[src/rtl/cd_fifo_obuf.sv]
// cd_fifo_obuf: 2-entry show-ahead output buffer (head + skid) behind the RAM read port
//   clk, reset_n     : clock, asynchronous active-low reset
//   clear            : synchronous flush, discards any word being loaded
//   load, load_data  : word returning from the RAM this cycle
//   pop              : consumer removes head (caller guarantees occ != 0)
//   head, occ        : head word and number of held words (0..2)
module cd_fifo_obuf #(
    parameter D_WIDTH = 8
) (
    input  logic               clk,
    input  logic               reset_n,
    input  logic               clear,
    input  logic               load,
    input  logic [D_WIDTH-1:0] load_data,
    input  logic               pop,
    output logic [D_WIDTH-1:0] head,
    output logic [1:0]         occ
);
    logic [D_WIDTH-1:0] skid;
    logic [1:0]         base;
    // occupancy after this cycle's pop; the loaded word lands in the first free slot
    assign base = occ - {1'b0, pop};
    always_ff @(posedge clk or negedge reset_n) begin
        if (!reset_n) begin
            occ  <= '0;
            head <= '0;
            skid <= '0;
        end else if (clear) begin
            occ <= '0;
        end else begin
            occ  <= base + {1'b0, load};
            head <= (load && base == 2'd0) ? load_data : (pop && occ == 2'd2) ? skid : head;
            if (load && base == 2'd1) skid <= load_data;
        end
    end
endmodule

[src/rtl/cd_fifo_ctrl.sv]
// cd_fifo_ctrl: synchronous FIFO controller driving an external 1-cycle-latency SDP RAM
//   clk, reset_n              : clock, asynchronous active-low reset
//   clear                     : synchronous flush
//   in_data/in_valid/in_ready : write stream
//   out_data/out_valid/out_ready : show-ahead read stream
//   count, full, empty        : total words held, RAM region full, nothing held
//   ram_cen/ram_wen           : RAM chip/write enables, active low
//   ram_ra/ram_rd             : RAM read address / data (data one cycle after issue)
//   ram_wa/ram_wd             : RAM write address / data
module cd_fifo_ctrl #(
    parameter A_WIDTH = 8,
    parameter D_WIDTH = 8
) (
    input  logic               clk,
    input  logic               reset_n,
    input  logic               clear,
    input  logic [D_WIDTH-1:0] in_data,
    input  logic               in_valid,
    output logic               in_ready,
    output logic [D_WIDTH-1:0] out_data,
    output logic               out_valid,
    input  logic               out_ready,
    output logic [A_WIDTH+1:0] count,
    output logic               full,
    output logic               empty,
    output logic               ram_cen,
    output logic [A_WIDTH-1:0] ram_ra,
    input  logic [D_WIDTH-1:0] ram_rd,
    output logic [A_WIDTH-1:0] ram_wa,
    output logic [D_WIDTH-1:0] ram_wd,
    output logic               ram_wen
);
    localparam int DEPTH = 2 ** A_WIDTH;
    localparam int PTR_W = A_WIDTH + 1;
    localparam int CNT_W = A_WIDTH + 2;
    logic [PTR_W-1:0] wr_ptr, rd_ptr, ram_cnt;
    logic             inflight, push, pop, rd_en;
    logic [1:0]       occ;
    // extra pointer MSB separates full from empty
    assign ram_cnt   = wr_ptr - rd_ptr;
    assign full      = ram_cnt == PTR_W'(DEPTH);
    assign in_ready  = !full && !clear;
    assign push      = in_valid && in_ready;
    assign out_valid = occ != 2'd0;
    assign pop       = out_valid && out_ready;
    // issue a read only if the buffer can take the word when it returns
    assign rd_en     = ram_cnt != '0 && !clear && ({1'b0, occ} + {2'b0, inflight} < 3'd2 + {2'b0, pop});
    assign empty     = count == '0;
    assign ram_cen   = !(push || rd_en);
    assign ram_wen   = !push;
    assign ram_wa    = wr_ptr[A_WIDTH-1:0];
    assign ram_wd    = in_data;
    assign ram_ra    = rd_ptr[A_WIDTH-1:0];
    always_ff @(posedge clk or negedge reset_n) begin
        if (!reset_n) begin
            wr_ptr   <= '0;
            rd_ptr   <= '0;
            inflight <= 1'b0;
            count    <= '0;
        end else if (clear) begin
            wr_ptr   <= '0;
            rd_ptr   <= '0;
            inflight <= 1'b0;
            count    <= '0;
        end else begin
            wr_ptr   <= wr_ptr + PTR_W'(push);
            rd_ptr   <= rd_ptr + PTR_W'(rd_en);
            inflight <= rd_en;
            count    <= count + CNT_W'(push) - CNT_W'(pop);
        end
    end
    cd_fifo_obuf #(.D_WIDTH(D_WIDTH)) u_obuf (
        .clk      (clk),
        .reset_n  (reset_n),
        .clear    (clear),
        .load     (inflight),
        .load_data(ram_rd),
        .pop      (pop),
        .head     (out_data),
        .occ      (occ)
    );
endmodule
[config.mk]
export PLATFORM = asap7
export DESIGN_NAME = cd_fifo_ctrl
export DESIGN_NICKNAME = d
export VERILOG_FILES = /design/src/rtl/cd_fifo_obuf.sv /design/src/rtl/cd_fifo_ctrl.sv
export SDC_FILE = /design/constraint.sdc
export NUM_CORES = 1
export LEC_CHECK = 0
export BUFFER_PORTS_ARGS = -buffer_cell BUFx2_ASAP7_75t_R
export CORE_UTILIZATION = 62
export CORNER = TC
export CTS_CLUSTER_SIZE = 24
export DETAILED_ROUTE_END_ITERATION = 8
export PLACE_DENSITY = 0.92
export SLEW_MARGIN = 20
export SYNTH_ARGS = -nofsm -noshare
export SYNTH_HDL_FRONTEND = slang
export SYNTH_SLANG_ARGS = --single-unit
[constraint.sdc]
# times in ps, capacitances in fF
create_clock -name clk -period 1088 [get_ports clk]
set_input_delay 108.8 -clock clk [delete_from_list [all_inputs] [get_ports clk]]
set_output_delay 108.8 -clock clk [all_outputs]
set_load 2 [all_outputs]
[asap7_excerpts/config.mk]
# Some lines of asap7/config.mk
# The design's config.mk overrides what is set with ?=.
export DONT_USE_CELLS          = *x1p*_ASAP7* *xp*_ASAP7*
export DONT_USE_CELLS          += SDF* ICG*
export IO_PLACER_H             ?= M4
export IO_PLACER_V             ?= M5
export MIN_ROUTING_LAYER       ?= M2
export MIN_CLK_ROUTING_LAYER   ?= M4
export MAX_ROUTING_LAYER       ?= M7
[asap7_excerpts/tech.lef]
# Some lines of asap7/lef/asap7_tech_1x_201209.lef
LAYER M2
  TYPE ROUTING ;
  DIRECTION HORIZONTAL ;
  WIDTH 0.018 ;
  PITCH 0.045 0.036 ;
END M2
LAYER M3
  TYPE ROUTING ;
  DIRECTION VERTICAL ;
  PITCH 0.036 ;
  WIDTH 0.018 ;
END M3
LAYER M4
  TYPE ROUTING ;
  DIRECTION HORIZONTAL ;
  PITCH 0.048 ;
  WIDTH 0.024 ;
END M4
LAYER M5
  TYPE ROUTING ;
  DIRECTION VERTICAL ;
  PITCH 0.048 ;
  WIDTH 0.024 ;
END M5
LAYER M6
  TYPE ROUTING ;
  DIRECTION HORIZONTAL ;
  PITCH 0.064 ;
  WIDTH 0.032 ;
END M6
LAYER M7
  TYPE ROUTING ;
  DIRECTION VERTICAL ;
  PITCH 0.064 ;
  WIDTH 0.032 ;
  TYPE ROUTING ;
  DIRECTION VERTICAL ;
END M7
# Some lines of asap7/lef/asap7sc7p5t_28_R_1x_220121a.lef
SITE asap7sc7p5t
  CLASS CORE ;
  SIZE 0.054 BY 0.270 ;
END asap7sc7p5t
[asap7_excerpts/setRC.tcl]
# Some lines of asap7/setRC.tcl
# Resistance in kohm and capacitance in fF, per um of wire. Final timing uses extracted values instead.
set_layer_rc -layer M2 -resistance 4.62311E-02 -capacitance 1.84542E-01
set_layer_rc -layer M3 -resistance 3.63251E-02 -capacitance 1.53955E-01
set_layer_rc -layer M4 -resistance 2.03083E-02 -capacitance 1.89434E-01
set_layer_rc -layer M5 -resistance 1.93005E-02 -capacitance 1.71593E-01
set_layer_rc -layer M6 -resistance 1.18619E-02 -capacitance 1.76146E-01
set_layer_rc -layer M7 -resistance 1.25311E-02 -capacitance 1.47030E-01
set_wire_rc -signal -resistance 3.23151E-02 -capacitance 1.73323E-01
set_wire_rc -clock -resistance 5.13971E-02 -capacitance 1.44549E-01
[asap7_excerpts/cells.lib]
/* An excerpt, not the whole library; the values are those that the flow read. It holds, for a
   selection of cell families, the type with the most instances after synthesis of run 1. Some cells
   of the worst setup path after layout of run 1 are included. Some of that path's arcs have their
   delay table, with only the index points near the path's slews and loads. Where several tables fit
   an arc's edges, the slowest sets its delay; tables that set no delay on this path are left out.
   The other tables are samples, cut to their first index points. All files have the units and
   conditions of the first. Other cells, attributes and tables are omitted. */
/* asap7/lib/NLDM/asap7sc7p5t_AO_RVT_TT_nldm_211120.lib.gz */
library (asap7sc7p5t_AO_RVT_TT_nldm_211120) {
  delay_model : table_lookup;
  capacitive_load_unit (1,ff);
  leakage_power_unit : "1pW";
  time_unit : "1ps";
  voltage_unit : "1V";
  input_threshold_pct_fall : 50;
  input_threshold_pct_rise : 50;
  nom_temperature : 25;
  nom_voltage : 0.7;
  output_threshold_pct_fall : 50;
  output_threshold_pct_rise : 50;
  slew_lower_threshold_pct_fall : 10;
  slew_lower_threshold_pct_rise : 10;
  slew_upper_threshold_pct_fall : 90;
  slew_upper_threshold_pct_rise : 90;
  operating_conditions (PVT_0P7V_25C) {
    process : 1;
    temperature : 25;
    voltage : 0.7;
  }
  lu_table_template (delay_template_7x7_x1) {
    variable_1 : input_net_transition;
    variable_2 : total_output_net_capacitance;
  }
  cell (AO221x2_ASAP7_75t_R) {
    area : 0.16038;
    pin (Y) {
      direction : output;
      function : "(A1 * A2) + (B1 * B2) + (C)";
      timing () {
        related_pin : "B1";
        timing_sense : positive_unate;
        timing_type : combinational;
        when : "(A1 * !A2 * B2 * !C)";
        cell_rise (delay_template_7x7_x1) {
          index_1 ("10, 20, 40");
          index_2 ("1.44, 2.88");
          values ( \
            "29.5962, 33.8401", \
            "32.763, 36.996", \
            "39.0174, 43.2455" \
          );
        }
      }
    }
    pin (A1) {
      direction : input;
      capacitance : 0.47135;
      rise_capacitance : 0.464397;
      fall_capacitance : 0.47135;
    }
    pin (A2) {
      direction : input;
      capacitance : 0.437134;
      rise_capacitance : 0.435145;
      fall_capacitance : 0.437134;
    }
    pin (B1) {
      direction : input;
      capacitance : 0.517559;
      rise_capacitance : 0.51737;
      fall_capacitance : 0.517559;
    }
    pin (B2) {
      direction : input;
      capacitance : 0.484716;
      rise_capacitance : 0.484716;
      fall_capacitance : 0.479205;
    }
    pin (C) {
      direction : input;
      capacitance : 0.481283;
      rise_capacitance : 0.474707;
      fall_capacitance : 0.481283;
    }
  }
}
/* asap7/lib/NLDM/asap7sc7p5t_INVBUF_RVT_TT_nldm_220122.lib.gz */
library (asap7sc7p5t_INVBUF_RVT_TT_nldm_211120) {
  cell (BUFx2_ASAP7_75t_R) {
    area : 0.0729;
    leakage_power () {
      value : 136.426;
    }
    pin (Y) {
      direction : output;
      function : "A";
    }
    pin (A) {
      direction : input;
      capacitance : 0.534279;
      rise_capacitance : 0.534279;
      fall_capacitance : 0.53423;
    }
  }
  cell (INVx1_ASAP7_75t_R) {
    area : 0.04374;
    leakage_power () {
      value : 51.1588;
    }
    pin (Y) {
      direction : output;
      function : "!A";
    }
    pin (A) {
      direction : input;
      capacitance : 0.619928;
      rise_capacitance : 0.619928;
      fall_capacitance : 0.619647;
    }
  }
}
/* asap7/lib/NLDM/asap7sc7p5t_OA_RVT_TT_nldm_211120.lib.gz */
library (asap7sc7p5t_OA_RVT_TT_nldm_211120) {
  lu_table_template (delay_template_7x7_x1) {
    variable_1 : input_net_transition;
    variable_2 : total_output_net_capacitance;
  }
  cell (OA21x2_ASAP7_75t_R) {
    area : 0.10206;
    pin (Y) {
      direction : output;
      function : "(A1 * B) + (A2 * B)";
      timing () {
        related_pin : "B";
        timing_sense : positive_unate;
        timing_type : combinational;
        when : "(A1 * !A2)";
        cell_rise (delay_template_7x7_x1) {
          index_1 ("10, 20, 40");
          index_2 ("1.44, 2.88, 5.76");
          values ( \
            "22.9436, 26.6196, 33.0126", \
            "25.2324, 28.9025, 35.2839", \
            "29.2952, 33.0099, 39.4472" \
          );
        }
      }
    }
    pin (A1) {
      direction : input;
      capacitance : 0.554684;
      rise_capacitance : 0.547145;
      fall_capacitance : 0.554684;
    }
    pin (A2) {
      direction : input;
      capacitance : 0.584891;
      rise_capacitance : 0.583924;
      fall_capacitance : 0.584891;
    }
    pin (B) {
      direction : input;
      capacitance : 0.572654;
      rise_capacitance : 0.572654;
      fall_capacitance : 0.565111;
    }
  }
}
/* asap7/lib/NLDM/asap7sc7p5t_SEQ_RVT_TT_nldm_220123.lib */
library (asap7sc7p5t_SEQ_RVT_TT_nldm_220123) {
  lu_table_template (delay_template_7x7) {
    variable_1 : input_net_transition;
    variable_2 : total_output_net_capacitance;
  }
  power_lut_template (passive_power_template_7x1) {
    variable_1 : input_transition_time;
  }
  cell (DFFASRHQNx1_ASAP7_75t_R) {
    area : 0.37908;
    leakage_power () {
      value : 288.555;
    }
    pin (QN) {
      direction : output;
      function : "IQN";
      timing () {
        related_pin : "CLK";
        timing_sense : non_unate;
        timing_type : rising_edge;
        cell_fall (delay_template_7x7) {
          index_1 ("20, 40, 80");
          index_2 ("2.88, 5.76, 11.52");
          values ( \
            "72.3062, 85.7377, 107.359", \
            "77.9739, 91.4094, 113.046", \
            "86.1947, 99.6339, 121.274" \
          );
        }
      }
    }
    pin (CLK) {
      direction : input;
      capacitance : 0.462899;
      rise_capacitance : 0.462899;
      fall_capacitance : 0.461096;
      internal_power () {
        when : "(!D * !RESETN * !SETN * !QN)";
        rise_power (passive_power_template_7x1) {
          index_1 ("5, 10");
          values ( \
            "0.267014, 0.264108" \
          );
        }
      }
    }
    pin (D) {
      direction : input;
      capacitance : 0.561679;
      rise_capacitance : 0.561679;
      fall_capacitance : 0.558755;
    }
    pin (RESETN) {
      direction : input;
      capacitance : 0.73979;
      rise_capacitance : 0.73979;
      fall_capacitance : 0.737324;
    }
    pin (SETN) {
      direction : input;
      capacitance : 1.07945;
      rise_capacitance : 1.07724;
      fall_capacitance : 1.07945;
    }
    ff (IQN,IQNN) {
      clear : "!SETN";
      clocked_on : "CLK";
      next_state : "!D";
      preset : "!RESETN";
    }
  }
}
/* asap7/lib/NLDM/asap7sc7p5t_SIMPLE_RVT_TT_nldm_211120.lib.gz */
library (asap7sc7p5t_SIMPLE_RVT_TT_nldm_211120) {
  lu_table_template (delay_template_7x7_x1) {
    variable_1 : input_net_transition;
    variable_2 : total_output_net_capacitance;
  }
  cell (FAx1_ASAP7_75t_R) {
    area : 0.20412;
    pin (CON) {
      direction : output;
      function : "(!A * !B) + (!A * !CI) + (!B * !CI)";
      timing () {
        related_pin : "CI";
        timing_sense : negative_unate;
        timing_type : combinational;
        when : "(!A * B)";
        cell_rise (delay_template_7x7_x1) {
          index_1 ("20, 40, 80");
          index_2 ("1.44, 2.88");
          values ( \
            "28.9828, 40.3977", \
            "35.5839, 47.0042", \
            "46.6601, 60.2238" \
          );
        }
      }
    }
    pin (SN) {
      direction : output;
      function : "(A * B * !CI) + (A * !B * CI) + (!A * B * CI) + (!A * !B * !CI)";
    }
    pin (A) {
      direction : input;
      capacitance : 1.82696;
      rise_capacitance : 1.82329;
      fall_capacitance : 1.82696;
    }
    pin (B) {
      direction : input;
      capacitance : 1.99671;
      rise_capacitance : 1.99586;
      fall_capacitance : 1.99671;
    }
    pin (CI) {
      direction : input;
      capacitance : 1.49446;
      rise_capacitance : 1.4923;
      fall_capacitance : 1.49446;
    }
  }
  cell (NOR2x1_ASAP7_75t_R) {
    area : 0.08748;
    pin (Y) {
      direction : output;
      function : "(!A * !B)";
      timing () {
        related_pin : "B";
        timing_sense : negative_unate;
        timing_type : combinational;
        cell_fall (delay_template_7x7_x1) {
          index_1 ("10, 20");
          index_2 ("0.72, 1.44, 2.88");
          values ( \
            "9.06089, 11.5417, 16.4448", \
            "11.6821, 14.8341, 19.867" \
          );
        }
      }
    }
    pin (A) {
      direction : input;
      capacitance : 1.00136;
      rise_capacitance : 0.963743;
      fall_capacitance : 1.00136;
    }
    pin (B) {
      direction : input;
      capacitance : 1.01718;
      rise_capacitance : 1.01718;
      fall_capacitance : 1.01471;
    }
  }
  cell (XNOR2x2_ASAP7_75t_R) {
    area : 0.16038;
    pin (Y) {
      direction : output;
      function : "(A * B) + (!A * !B)";
      timing () {
        related_pin : "B";
        timing_sense : negative_unate;
        timing_type : combinational;
        when : "!A";
        cell_rise (delay_template_7x7_x1) {
          index_1 ("20, 40");
          index_2 ("1.44, 2.88");
          values ( \
            "32.7222, 36.0274", \
            "37.669, 40.9712" \
          );
        }
      }
    }
    pin (A) {
      direction : input;
      capacitance : 0.972655;
      rise_capacitance : 0.968393;
      fall_capacitance : 0.972655;
    }
    pin (B) {
      direction : input;
      capacitance : 0.940348;
      rise_capacitance : 0.940348;
      fall_capacitance : 0.83577;
    }
  }
}
Use of the excerpt's cells after synthesis of run 1
{"cell": "DFFASRHQNx1", "count": 47, "area_um2": 17.817}
{"cell": "BUFx2", "count": 38, "area_um2": 2.770}
{"cell": "INVx1", "count": 35, "area_um2": 1.531}
{"cell": "XNOR2x2", "count": 23, "area_um2": 3.689}
{"cell": "OA21x2", "count": 12, "area_um2": 1.225}
{"cell": "NOR2x1", "count": 6, "area_um2": 0.525}
{"cell": "FAx1", "count": 1, "area_um2": 0.204}
{"cell": "AO221x2", "count": 1, "area_um2": 0.160}
{"cell": "other types (37)", "count": 212, "area_um2": 22.716}
{"cell": "all cells", "count": 375, "area_um2": 50.636}

Slew, load and delay along the final worst setup path of run 1
Loads are pin plus wire capacitance. Wire resistance can move a delay away from a plain table lookup.
{"block": "layout_path_start", "path_kind": "reg-to-reg", "launch_clock_arrival_ps": 59.5}
{"cell": "DFFASRHQNx1", "pins": "CLK -> QN", "edges": "rise -> fall", "wire_delay_in_ps": 0.0, "in_slew_ps": 50.4, "load_fF": 10.90, "cell_delay_ps": 112.2}
{"cell": "XOR2x2", "pins": "B -> Y", "edges": "fall -> rise", "wire_delay_in_ps": 1.1, "in_slew_ps": 93.9, "load_fF": 0.96, "cell_delay_ps": 52.8}
{"cell": "AO211x2", "pins": "C -> Y", "edges": "rise -> rise", "wire_delay_in_ps": 0.1, "in_slew_ps": 12.4, "load_fF": 1.23, "cell_delay_ps": 23.1}
{"cell": "AO31x2", "pins": "B -> Y", "edges": "rise -> rise", "wire_delay_in_ps": 0.1, "in_slew_ps": 13.4, "load_fF": 2.54, "cell_delay_ps": 28.7}
{"cell": "AO221x2", "pins": "B1 -> Y", "edges": "rise -> rise", "wire_delay_in_ps": 0.5, "in_slew_ps": 18.2, "load_fF": 2.02, "cell_delay_ps": 33.8}
{"cell": "AO21x1", "pins": "A2 -> Y", "edges": "rise -> rise", "wire_delay_in_ps": 0.2, "in_slew_ps": 18.3, "load_fF": 1.67, "cell_delay_ps": 24.9}
{"cell": "AND4x1", "pins": "C -> Y", "edges": "rise -> rise", "wire_delay_in_ps": 0.1, "in_slew_ps": 19.6, "load_fF": 6.77, "cell_delay_ps": 58.8}
{"cell": "NOR2x2", "pins": "A -> Y", "edges": "rise -> fall", "wire_delay_in_ps": 1.0, "in_slew_ps": 68.5, "load_fF": 5.39, "cell_delay_ps": 33.7}
{"cell": "XNOR2x2", "pins": "B -> Y", "edges": "fall -> rise", "wire_delay_in_ps": 0.3, "in_slew_ps": 38.9, "load_fF": 2.25, "cell_delay_ps": 39.2}
{"cell": "NOR2x1", "pins": "B -> Y", "edges": "rise -> fall", "wire_delay_in_ps": 0.2, "in_slew_ps": 16.7, "load_fF": 1.62, "cell_delay_ps": 14.3}
{"cell": "FAx1", "pins": "CI -> CON", "edges": "fall -> rise", "wire_delay_in_ps": 0.1, "in_slew_ps": 28.5, "load_fF": 2.37, "cell_delay_ps": 39.1}
{"cell": "AO21x1", "pins": "B -> Y", "edges": "rise -> rise", "wire_delay_in_ps": 0.1, "in_slew_ps": 67.5, "load_fF": 0.69, "cell_delay_ps": 26.4}
{"cell": "OA21x2", "pins": "B -> Y", "edges": "rise -> rise", "wire_delay_in_ps": 0.1, "in_slew_ps": 11.1, "load_fF": 2.29, "cell_delay_ps": 25.3}
{"cell": "AND3x1", "pins": "B -> Y", "edges": "rise -> rise", "wire_delay_in_ps": 0.1, "in_slew_ps": 16.3, "load_fF": 0.64, "cell_delay_ps": 25.1}
{"cell": "OA21x2", "pins": "A2 -> Y", "edges": "rise -> rise", "wire_delay_in_ps": 0.0, "in_slew_ps": 13.3, "load_fF": 0.66, "cell_delay_ps": 21.0}
{"cell": "AO21x1", "pins": "B -> Y", "edges": "rise -> rise", "wire_delay_in_ps": 0.0, "in_slew_ps": 9.9, "load_fF": 1.06, "cell_delay_ps": 16.9}
{"cell": "XNOR2x2", "pins": "A -> Y", "edges": "rise -> rise", "wire_delay_in_ps": 0.1, "in_slew_ps": 14.5, "load_fF": 0.61, "cell_delay_ps": 22.4}
{"cell": "AND2x2", "pins": "B -> Y", "edges": "rise -> rise", "wire_delay_in_ps": 0.0, "in_slew_ps": 8.9, "load_fF": 0.75, "cell_delay_ps": 18.9}
{"block": "layout_capture", "arrival_time_ps": 680.4, "required_time_ps": 1131.8, "path_slack_ps": 451.4}

==> impl_results.md, run 1 <==
* Status: finished clean
* Biggest area consumer among synthesized cells: DFFASRHQNx1
* Wl on M2 at 317 um
* Die area at 122 um2
* Clock transition at path regs at 53 ps
* Drc violations at 0
* H-tree Lvls at 2
* Util after Layout at 0.697
* Tcrit/Tclk final at 0.585
* Global-route wire length before repair at 1510 um
* Post-Synthesis Cells at 375
* CP Max Fanout at 12
* Final Power at 237 uW
* Fmax at 1570 MHz
* Clock latency at the later pin of the worst-skew pair at 62 ps
* Post_cts resized at 0
* Starting density of the core at 0.634
* Yosys cell types at 45
* Hold Violations, Final at 0
* DR WL M4 at 93 um
* WL final at 916 um
* Max Root-Sink Buffers at 2
* Startpoint Class: register
* Final Max Slew Viols at 0
* I/O Buffers at 52
* Worst reg-to-reg path cell count at 17
* Share of cells above drive strength 1 at 0.361
* Post-CTS Setup Bufs at 0
* Synth warn at 1
* CP dominant cell by count: AO21x1
* Wirelength per Cell at 1.83 um
* Fillers at 411
* Fin crit period at 637 ps
* Ant diodes at 0
* Setup TNS at 0 ps
* Yosys top cell area share at 0.352
* Fraction of the yosys area taken by sequential cells at 0.352
* Via Count at 3,439
* RSZ-0062 raised after global routing: no
* Critical-path cell list: XOR2x2 > AO211x2 > AO31x2 > AO221x2 > AO21x1 > AND4x1 > NOR2x2 > XNOR2x2 > NOR2x1 > FAx1 > AO21x1 > OA21x2 > AND3x1 > OA21x2 > AO21x1 > XNOR2x2 > AND2x2
* Top-Level Pins at 69
* Routability cong. at 0.601
* Slowest stage cell, crit path: DFFASRHQNx1
* Final setup vio count at 0
* Num CTS Buffers at 5
* Die Ht at 11.0 um
* Critical path class: reg2reg
* Hold Crit Class: reg2reg
* Setup crit end kind: register
* GRT overflow at 0
* Post-synth design cell area at 50.6 um2
* Root buffer cell: BUFx2
* Core ar. at 79.9 um2
* Hold-fix buffers, CTS at 0
* Die width at 11.0 um
* Largest net degree at the start of global routing at 48
* TritonCTS clock tree: done
* #FFs+latches synth at 47
* Synthesized area per cell at 0.135 um2
* Critical path's largest stage delay at 112 ps
* Static Leak at 41.9 nW
* Synth top area cells: DFFASRHQNx1 (35%), XNOR2x2 (7.3%), NAND2x1 (5.9%)
* Critical Path AT at 680 ps
* Asr flop ratio synth at 1.00
* Slew HR at 0.339
* Number of detailed-route iterations in the first pass at 4
* Area grow syn2layout at 9.88%
* Vias/cell at 6.86
* CP required at 1132 ps
* Peak supply drop at 0.00127 V
* DRT antenna net count at 0
* Ys flop type: DFFASRHQNx1
* Setup Skew at 8.38 ps
* Vias in the first global route at 3,304
* HPWL Detailed at 695 um
* Worst Tran Pin Value at 212 ps
* Number of DRC markers in iteration 0 at 114
* Core Rows at 33
* Routed length on M3 at 471 um
* Global Route Usage Sum at 0.0928
* Clk sink count at 47
* Hold Path Depth at 1
* Final net count at 456
* PwrDens at 4260 nW/um2
* Max-cap viol count at 0
-- synth_stat cells, types with 2 or more instances --
library cell	number
NOR3x1	2
OAI21x1	6
DFFASRHQNx1	47
AND2x2	21
OR4x1	5
INVx2	5
AND3x1	16
INVx1	35
AO31x2	3
AO211x2	3
AO32x1	2
BUFx3	4
AND4x1	6
BUFx4f	2
AO21x1	17
XNOR2x2	23
AO22x1	6
BUFx6f	2
NAND3x1	3
BUFx2	38
OA211x2	10
OR3x1	18
OR5x1	3
OA21x2	12
NOR2x1	6
XNOR2x1	5
OR2x2	7
XOR2x2	5
AOI21x1	14
NAND2x1	34
-- worst paths after layout --
check / to / startpoint / slack (ps)
setup / recovery: count[8] / rd_ptr[3] / 451
hold / removal: u_obuf.head[4] / u_obuf.head[4] / 55
setup reg to reg: count[8] / rd_ptr[3] / 451
hold reg to reg: u_obuf.head[4] / u_obuf.head[4] / 55
max in group asynchronous: count[1] / reset_n / 962
min in group asynchronous: count[4] / reset_n / 78
-- placed cells by master, fill, tap and decap left out, types with 6 or more instances in the layout --
master	instances
BUFx2	57
DFFASRHQNx1	47
TIEHIx1	47
INVx1	35
NAND2x1	34
XNOR2x2	23
AND2x2	21
OR3x1	18
AO21x1	17
AND3x1	16
AOI21x1	14
OA21x2	12
OA211x2	10
OR2x2	7
NOR2x1	6
AO22x1	6
AND4x1	6
OAI21x1	6
-- area by class of cell --
type	instances	area [um2]	area share
clock buffers	5	0.365	0.00655
flip-flops and latches	47	17.8	0.320
clock inverters	3	0.554	0.00996
well taps	66	1.92	0.0346
multi-input cells	240	27.2	0.489
tie cells	47	2.06	0.0369
inverters	41	1.94	0.0349
repair buffers	52	3.79	0.0681
-- critical path, delay by kind of cell (launching register included) --
family | cells | cell delay, ps
simple gates | 5 | 151
xor+xnor | 3 | 114
fa+ha+maj | 1 | 39
compound gates | 8 | 200
flops | 1 | 112
-- state kept, by name, summed over array words and instances (netlist names) --
name,count
count,10
rd_ptr,9
wr_ptr,9
u_obuf.skid,8
u_obuf.head,8
inflight,1
u_obuf.occ,2
-- cell families after synthesis --
family                   synth area share
AND/OR/NAND/NOR                     0.236
flip-flops                          0.352
adder cells (fa/ha/maj)           0.00403
AO/OA/AOI/OAI                       0.191
other                            0.000864
XOR/XNOR                            0.106
buffers and inverters               0.110
-- metal layers --
| layer | global-route usage | vias to the layer above | part of all wire |
|---|---|---|---|
| M1 | - | 1288 | - |
| M2 | 0.199 | 1868 | 0.35 |
| M3 | 0.197 | 228 | 0.51 |
| M4 | 0.0263 | 55 | 0.10 |
| M5 | 0.0283 | 0 | 0.037 |
| M6 | 0 | 0 | 0 |
| M7 | 0 | - | 0 |
-- report_power, final --
| group | total [mW] | internal [mW] | switching [mW] |
|---|---|---|---|
| clock | 0.0264 | 0.00679 | 0.0196 |
| combinational | 0.131 | 0.0716 | 0.0592 |
| sequential | 0.0799 | 0.0605 | 0.0194 |
| total | 0.237 | 0.139 | 0.0981 |
-- stage by stage --
step	hold WS, ps	worst slack [ps]	instances	area, um2
6_report	54.8	451	501	55.6
5_1_grt	57.6	432	501	55.6
4_1_cts	55.4	454	501	55.6
3_5_place_dp	58.3	465	493	54.7
3_3_place_gp	57.4	475	493	54.7
2_1_floorplan	56.0	520	421	52.6
No activity file was read; power rests on OpenSTA's default activity.
==> inputs of run 2 (changes only) <==
Settings changed: CORE_UTILIZATION 62 to 52, PLACE_DENSITY 0.92 to 0.83.
Clock period 1088 ps to 532 ps, I/O delays scaled along.
==> run 2 against run 1 <==
  * The flow now finishes with violations (setup timing)
  * Global-route usage decreased by 1.1 points
  * Non-clock buffer count increased by 29
  * Cell area increased by 4.6%
  * Combinational power increased by 120%
  * Clock-buffer cell count increased by 1
  * Via count increased by 4.0%
  * Register-to-register slack got worse by 470 ps
  * Largest power group unchanged
  * Clock skew decreased by 1.8 ps
  * Worst setup slack got worse by 470 ps
  * Sequential cell count unchanged
==> impl_results.md, run 2 (same netlist as run 1, synthesis figures left out) <==
* Die area at 141 um2
* Critical Path AT at 589 ps
* Die width at 11.9 um
* Final Power at 498 uW
* Core Rows at 36
* Status: complete, but fails checks
* Worst Tran Pin Value at 217 ps
* CP Max Fanout at 4
* Fraction of power spent switching nets at 0.397
* Max Root-Sink Buffers at 2
* Core ar. at 95.5 um2
* Max reg flops at 10
* Clock latency at the later pin of the worst-skew pair at 58 ps
* Hold-fix buffers, CTS at 0
* Static Leak at 47.1 nW
* Num CTS Buffers at 5
* Clock transition at path regs at 46 ps
* Hold Violations, Final at 0
* RSZ-0062 raised after global routing: yes
* Max-cap viol count at 0
* Slew HR at 0.323
* Root buffer cell: BUFx2
* Clk sink count at 47
* DRT antenna net count at 0
* Setup TNS at -14.2 ps
* Wirelength per Cell at 1.70 um
* Final net count at 485
* Commonest cells after routing, fill and taps aside: BUFx2 (57), DFFASRHQNx1 (47), TIEHIx1 (47), INVx1 (35), NAND2x1 (34)
* Setup slack after layout at -14.2 ps
* Peak supply drop at 0.00266 V
* PwrDens at 8560 nW/um2
* GRT overflow at 0
* Share of cells above drive strength 1 at 0.403
* Critical path class: reg2reg
* Drc violations at 0
* Hold Crit Class: in2reg
* H-tree Lvls at 2
* Largest registers: count (10), rd_ptr (9), wr_ptr (9)
* Vias in the first global route at 3,407
* Global Route Usage Sum at 0.0815
* Failing checks: setup timing
* Internal power at 300 uW
* Seq pwr share at 0.323
* Number of DRC markers in iteration 0 at 68
* Comb pwr share at 0.567
* CP required at 574 ps
* I/O Buffers at 52
* Fin crit period at 546 ps
* Vias/cell at 6.67
* Setup Skew at 6.54 ps
* Routability cong. at 0.547
* HPWL Detailed at 701 um
* Setup crit end kind: register
* Fmax at 1830 MHz
* P_sw at 198 uW
* Die Ht at 11.9 um
* Startpoint Class: register
* Via Count at 3,577
* Top-Level Pins at 69
* Tcrit/Tclk final at 1.03
* WL final at 910 um
* Util after Layout at 0.609
* Area grow syn2layout at 14.9%
* Final setup vio count at 1
* Final Max Slew Viols at 0
* Clk network pwr share at 0.110
* Largest net degree at the start of global routing at 48
* Commonest non-fill, non-tap cell in the layout: BUFx2
* Largest register by flop count: count
* Starting density of the core at 0.530
* Global-route wire length before repair at 1500 um
* TritonCTS clock tree: done
* Ant diodes at 0
* Number of detailed-route iterations in the first pass at 3
==> run 2: cell count changes in the layout (fill, tap and decap cells not counted), sizes merged <==
cell / before / now
BUF: 57 / 87
CKINVDC: 1 / 0
==> run 2: final timing paths <==
path	start	endpoint	slack (ps)	cells after the start
worst max-delay path	wr_ptr[3]	count[8]	-14	18
worst min-delay path	ram_rd[1]	u_obuf.skid[1]	11	2
worst max register to register	wr_ptr[3]	count[8]	-14	18
worst min register to register	u_obuf.head[4]	u_obuf.head[4]	55	1
max in group asynchronous	reset_n	count[2]	458	1
min in group asynchronous	reset_n	u_obuf.head[6]	26	1
==> run 2: power by group through the flow <==
stage / Sequential [mW] / Clock (mW) / Combinational, mW
4_1_cts: 0.161 / 0.0556 / 0.283
3_5_place_dp: 0.164 / 0 / 0.281
6_report: 0.161 / 0.0550 / 0.282
3_3_place_gp: 0.163 / 0 / 0.277
2_1_floorplan: 0.150 / 0 / 0.245
5_1_grt: 0.164 / 0.0577 / 0.295
==> run 2: area by class of cell <==
type	count	area (um2)
clock inverters	2	0.175
flip-flops and latches	47	17.8
clock buffers	6	0.569
fillers	506	37.3
tie cells	47	2.06
inverters	41	1.94
well taps	72	2.10
multi-input cells	240	27.2
repair buffers	81	6.33
==> run 2: repair_timing <==
action	CTS	global route
endpoints found under the setup margin	1	1
resized for setup	1	0
pin swaps	9	1
setup buffers	1	0
==> run 2: routing by layer <==
metal | track usage | wire length (um) | vias to the layer above
M1 | - | - | 1348
M2 | 0.177 | 311 | 1960
M3 | 0.175 | 479 | 229
M4 | 0.0218 | 89 | 40
M5 | 0.0217 | 29 | 0
M6 | 0 | 0 | 0
M7 | 0 | 0 | -
==> run 2: worst max-delay path: stages (launching register included) <==
cell         delay (ps)
DFFASRHQNx1          86
XOR2x2               43
AO211x2              24
AO31x2               28
AO221x2              33
AO21x1               24
AND4x2               41
NOR2x2               16
BUFx3                26
INVx6                 9
NAND2x1              12
FAx1                 33
AO21x1               24
OA21x2               24
AND3x1               26
OA21x2               21
AO21x1               17
XNOR2x2              22
AND2x2               19
==> run 2: per-stage QoR <==
step | std cells | hold WS [ps] | setup slack, ps | area (um2)
2_1_floorplan | 421 | 32.0 | -34.5 | 52.6
3_3_place_gp | 527 | 57.4 | 3.21 | 57.3
3_5_place_dp | 527 | 58.3 | -6.09 | 57.3
4_1_cts | 536 | 9.76 | -13.7 | 58.2
5_1_grt | 536 | 8.30 | -25.9 | 58.2
6_report | 536 | 10.8 | -14.2 | 58.2
==> inputs of run 3 (changes only) <==
Settings changed: CORE_MARGIN from default to 0.75, SETUP_SLACK_MARGIN from default to 5.0.
==> run 3 against run 2 <==
  * Cell area up 0.48%
  * The run still ends with setup timing unresolved
  * Total power down 0.66%
  * Hold slack better by 0.77 ps
  * Final cell count up 0.56%
  * Clock skew down 0.82 ps
  * Critical path depth down 1
==> impl_results.md, run 3 (same netlist as run 1, synthesis figures left out) <==
* P_sw at 196 uW
* Internal power at 299 uW
* Num CTS Buffers at 5
* RR Endpoint: count[8]
* Seq pwr share at 0.325
* Largest registers: count (10), rd_ptr (9), wr_ptr (9)
* Comb pwr share at 0.578
* Slew HR at 0.318
* WL final at 904 um
* Storage cell area at 17.8 um2
* Global-route wire length before repair at 1500 um
* Core ar. at 95.5 um2
* GRT overflow at 0
* Core Rows at 36
* Vias in the first global route at 3,352
* Final Max Slew Viols at 0
* Worst reg-to-reg path cell count at 17
* Slowest stage cell, crit path: DFFASRHQNx1
* Critical-path cell list: XNOR2x1 > AND2x2 > AO32x1 > AO32x1 > OA211x2 > AND4x2 > NOR2x2 > XNOR2x2 > NOR2x1 > FAx1 > AO21x1 > OA21x2 > AND3x1 > OA21x2 > AO21x1 > XNOR2x2 > AND2x2
* I/O Buffers at 52
* Multi-input gate area at 27.2 um2
* DRT antenna net count at 0
* Clock latency at the later pin of the worst-skew pair at 56 ps
* Critical path's largest stage delay at 87 ps
* Critical path origin: wr_ptr[3]
* Setup slack after layout at -14.4 ps
* Final setup vio count at 1
* Global Route Usage Sum at 0.0892
* H-tree Lvls at 2
* Fin crit period at 546 ps
* TritonCTS clock tree: done
* Max Root-Sink Buffers at 2
* Largest net degree at the start of global routing at 48
* Worst Hold End: u_obuf.skid[5]
* Tcrit/Tclk final at 1.03
* Number of detailed-route iterations in the first pass at 4
* Commonest non-fill, non-tap cell in the layout: BUFx2
* Area grow syn2layout at 15.5%
* Clock transition at path regs at 44 ps
* PwrDens at 8460 nW/um2
* Startpoint Class: register
* Setup Skew at 5.72 ps
* Hold Path Depth at 2
* Die width at 11.4 um
* Hold Crit Start: ram_rd[5]
* Final Power at 495 uW
* Max reg flops at 10
* RSZ-0062 raised after global routing: yes
* Reg-to-Reg Start: wr_ptr[3]
* Via Count at 3,523
* Number of DRC markers in iteration 0 at 87
* Final net count at 488
* Critical Path AT at 589 ps
* Ant diodes at 0
* Commonest cells after routing, fill and taps aside: BUFx2 (58), DFFASRHQNx1 (47), TIEHIx1 (47), INVx1 (35), NAND2x1 (34)
* CP Max Fanout at 4
* Clk network pwr share at 0.098
* Share of cells above drive strength 1 at 0.407
* Top-Level Pins at 69
* Peak supply drop at 0.00275 V
* CP required at 574 ps
* Failing checks: setup timing
* Max-cap viol count at 0
* Largest register by flop count: count
* Static Leak at 47.7 nW
* HPWL Detailed at 706 um
* Hold Slack at 11.6 ps
* Hold Violations, Final at 0
* Worst Tran Pin Value at 218 ps
* Critical path class: reg2reg
* Root buffer cell: BUFx2
* Fmax at 1830 MHz
* Wirelength per Cell at 1.68 um
* Fraction of power spent switching nets at 0.397
* Starting density of the core at 0.530
* Die area at 129 um2
* Routability cong. at 0.554
* Fillers at 506
* Die Ht at 11.4 um
* Clk sink count at 47
* Vias/cell at 6.54
* Status: complete, but fails checks
* Drc violations at 0
* R2R setup slack at -14 ps
* Hold Crit Class: in2reg
* Setup crit end kind: register
run 3: worst max-delay path by stage:
stage                           to  slack [ps]  cells after the start
final                     count[8]         -14                     17
after global routing      count[8]         -28                     17
after CTS                 count[8]         -13                     17
after detailed placement  count[8]          -5                     17
after global placement    count[8]           3                     17
after floorplan           count[8]         -35                     18
run 3: final cells by class:
type / count / area share
repair buffers: 84 / 0.115
tie cells: 47 / 0.0352
inverters: 41 / 0.0332
clock buffers: 6 / 0.00748
well taps: 72 / 0.0359
flip-flops and latches: 47 / 0.305
clock inverters: 2 / 0.00349
multi-input cells: 240 / 0.465
run 3: worst max-delay path, delay by kind of cell, from the launching register on:
family,cells,cell delay (ps)
xor gates and xnor gates,3,104
and+or+nand+nor,6,115
adders and majority gates,1,28
AOI/OAI and AO/OA,7,196
DFF,1,87
run 3: power by group through the flow:
stage          Clock, mW  Sequential (mW)  Combinational (mW)
5_1_grt           0.0530            0.164               0.299
4_1_cts           0.0495            0.161               0.280
3_3_place_gp           0            0.163               0.276
6_report          0.0484            0.161               0.286
3_5_place_dp           0            0.164               0.279
2_1_floorplan          0            0.150               0.245
run 3: metrics by stage:
step	util	setup TNS, ps	setup WS (ps)	cell area, um2	std cells
6_report	0.612	-14.4	-14.4	58.5	539
5_1_grt	0.612	-28.0	-28.0	58.5	539
4_1_cts	0.607	-12.9	-12.9	58.0	535
3_5_place_dp	0.600	-5.22	-5.22	57.3	527
3_3_place_gp	0.600	0	3.34	57.3	527
2_1_floorplan	-	-34.5	-34.5	52.6	421
run 3: timing repair:
item | 4_1_cts | 5_1_grt
pin swaps | 0 | 8
gates resized for setup | 0 | 3
hold buffers | 0 | 0
endpoints found under the setup margin | 1 | 2
setup buffers | 0 | 4
run 3: per-layer routing:
layer,up-vias,global-route usage,routed length [um]
M2,1944,0.197,320
M4,43,0.0198,80
M3,183,0.190,467
M5,0,0.0272,36
M7,-,0,0
M1,1353,-,-
M6,0,0,0
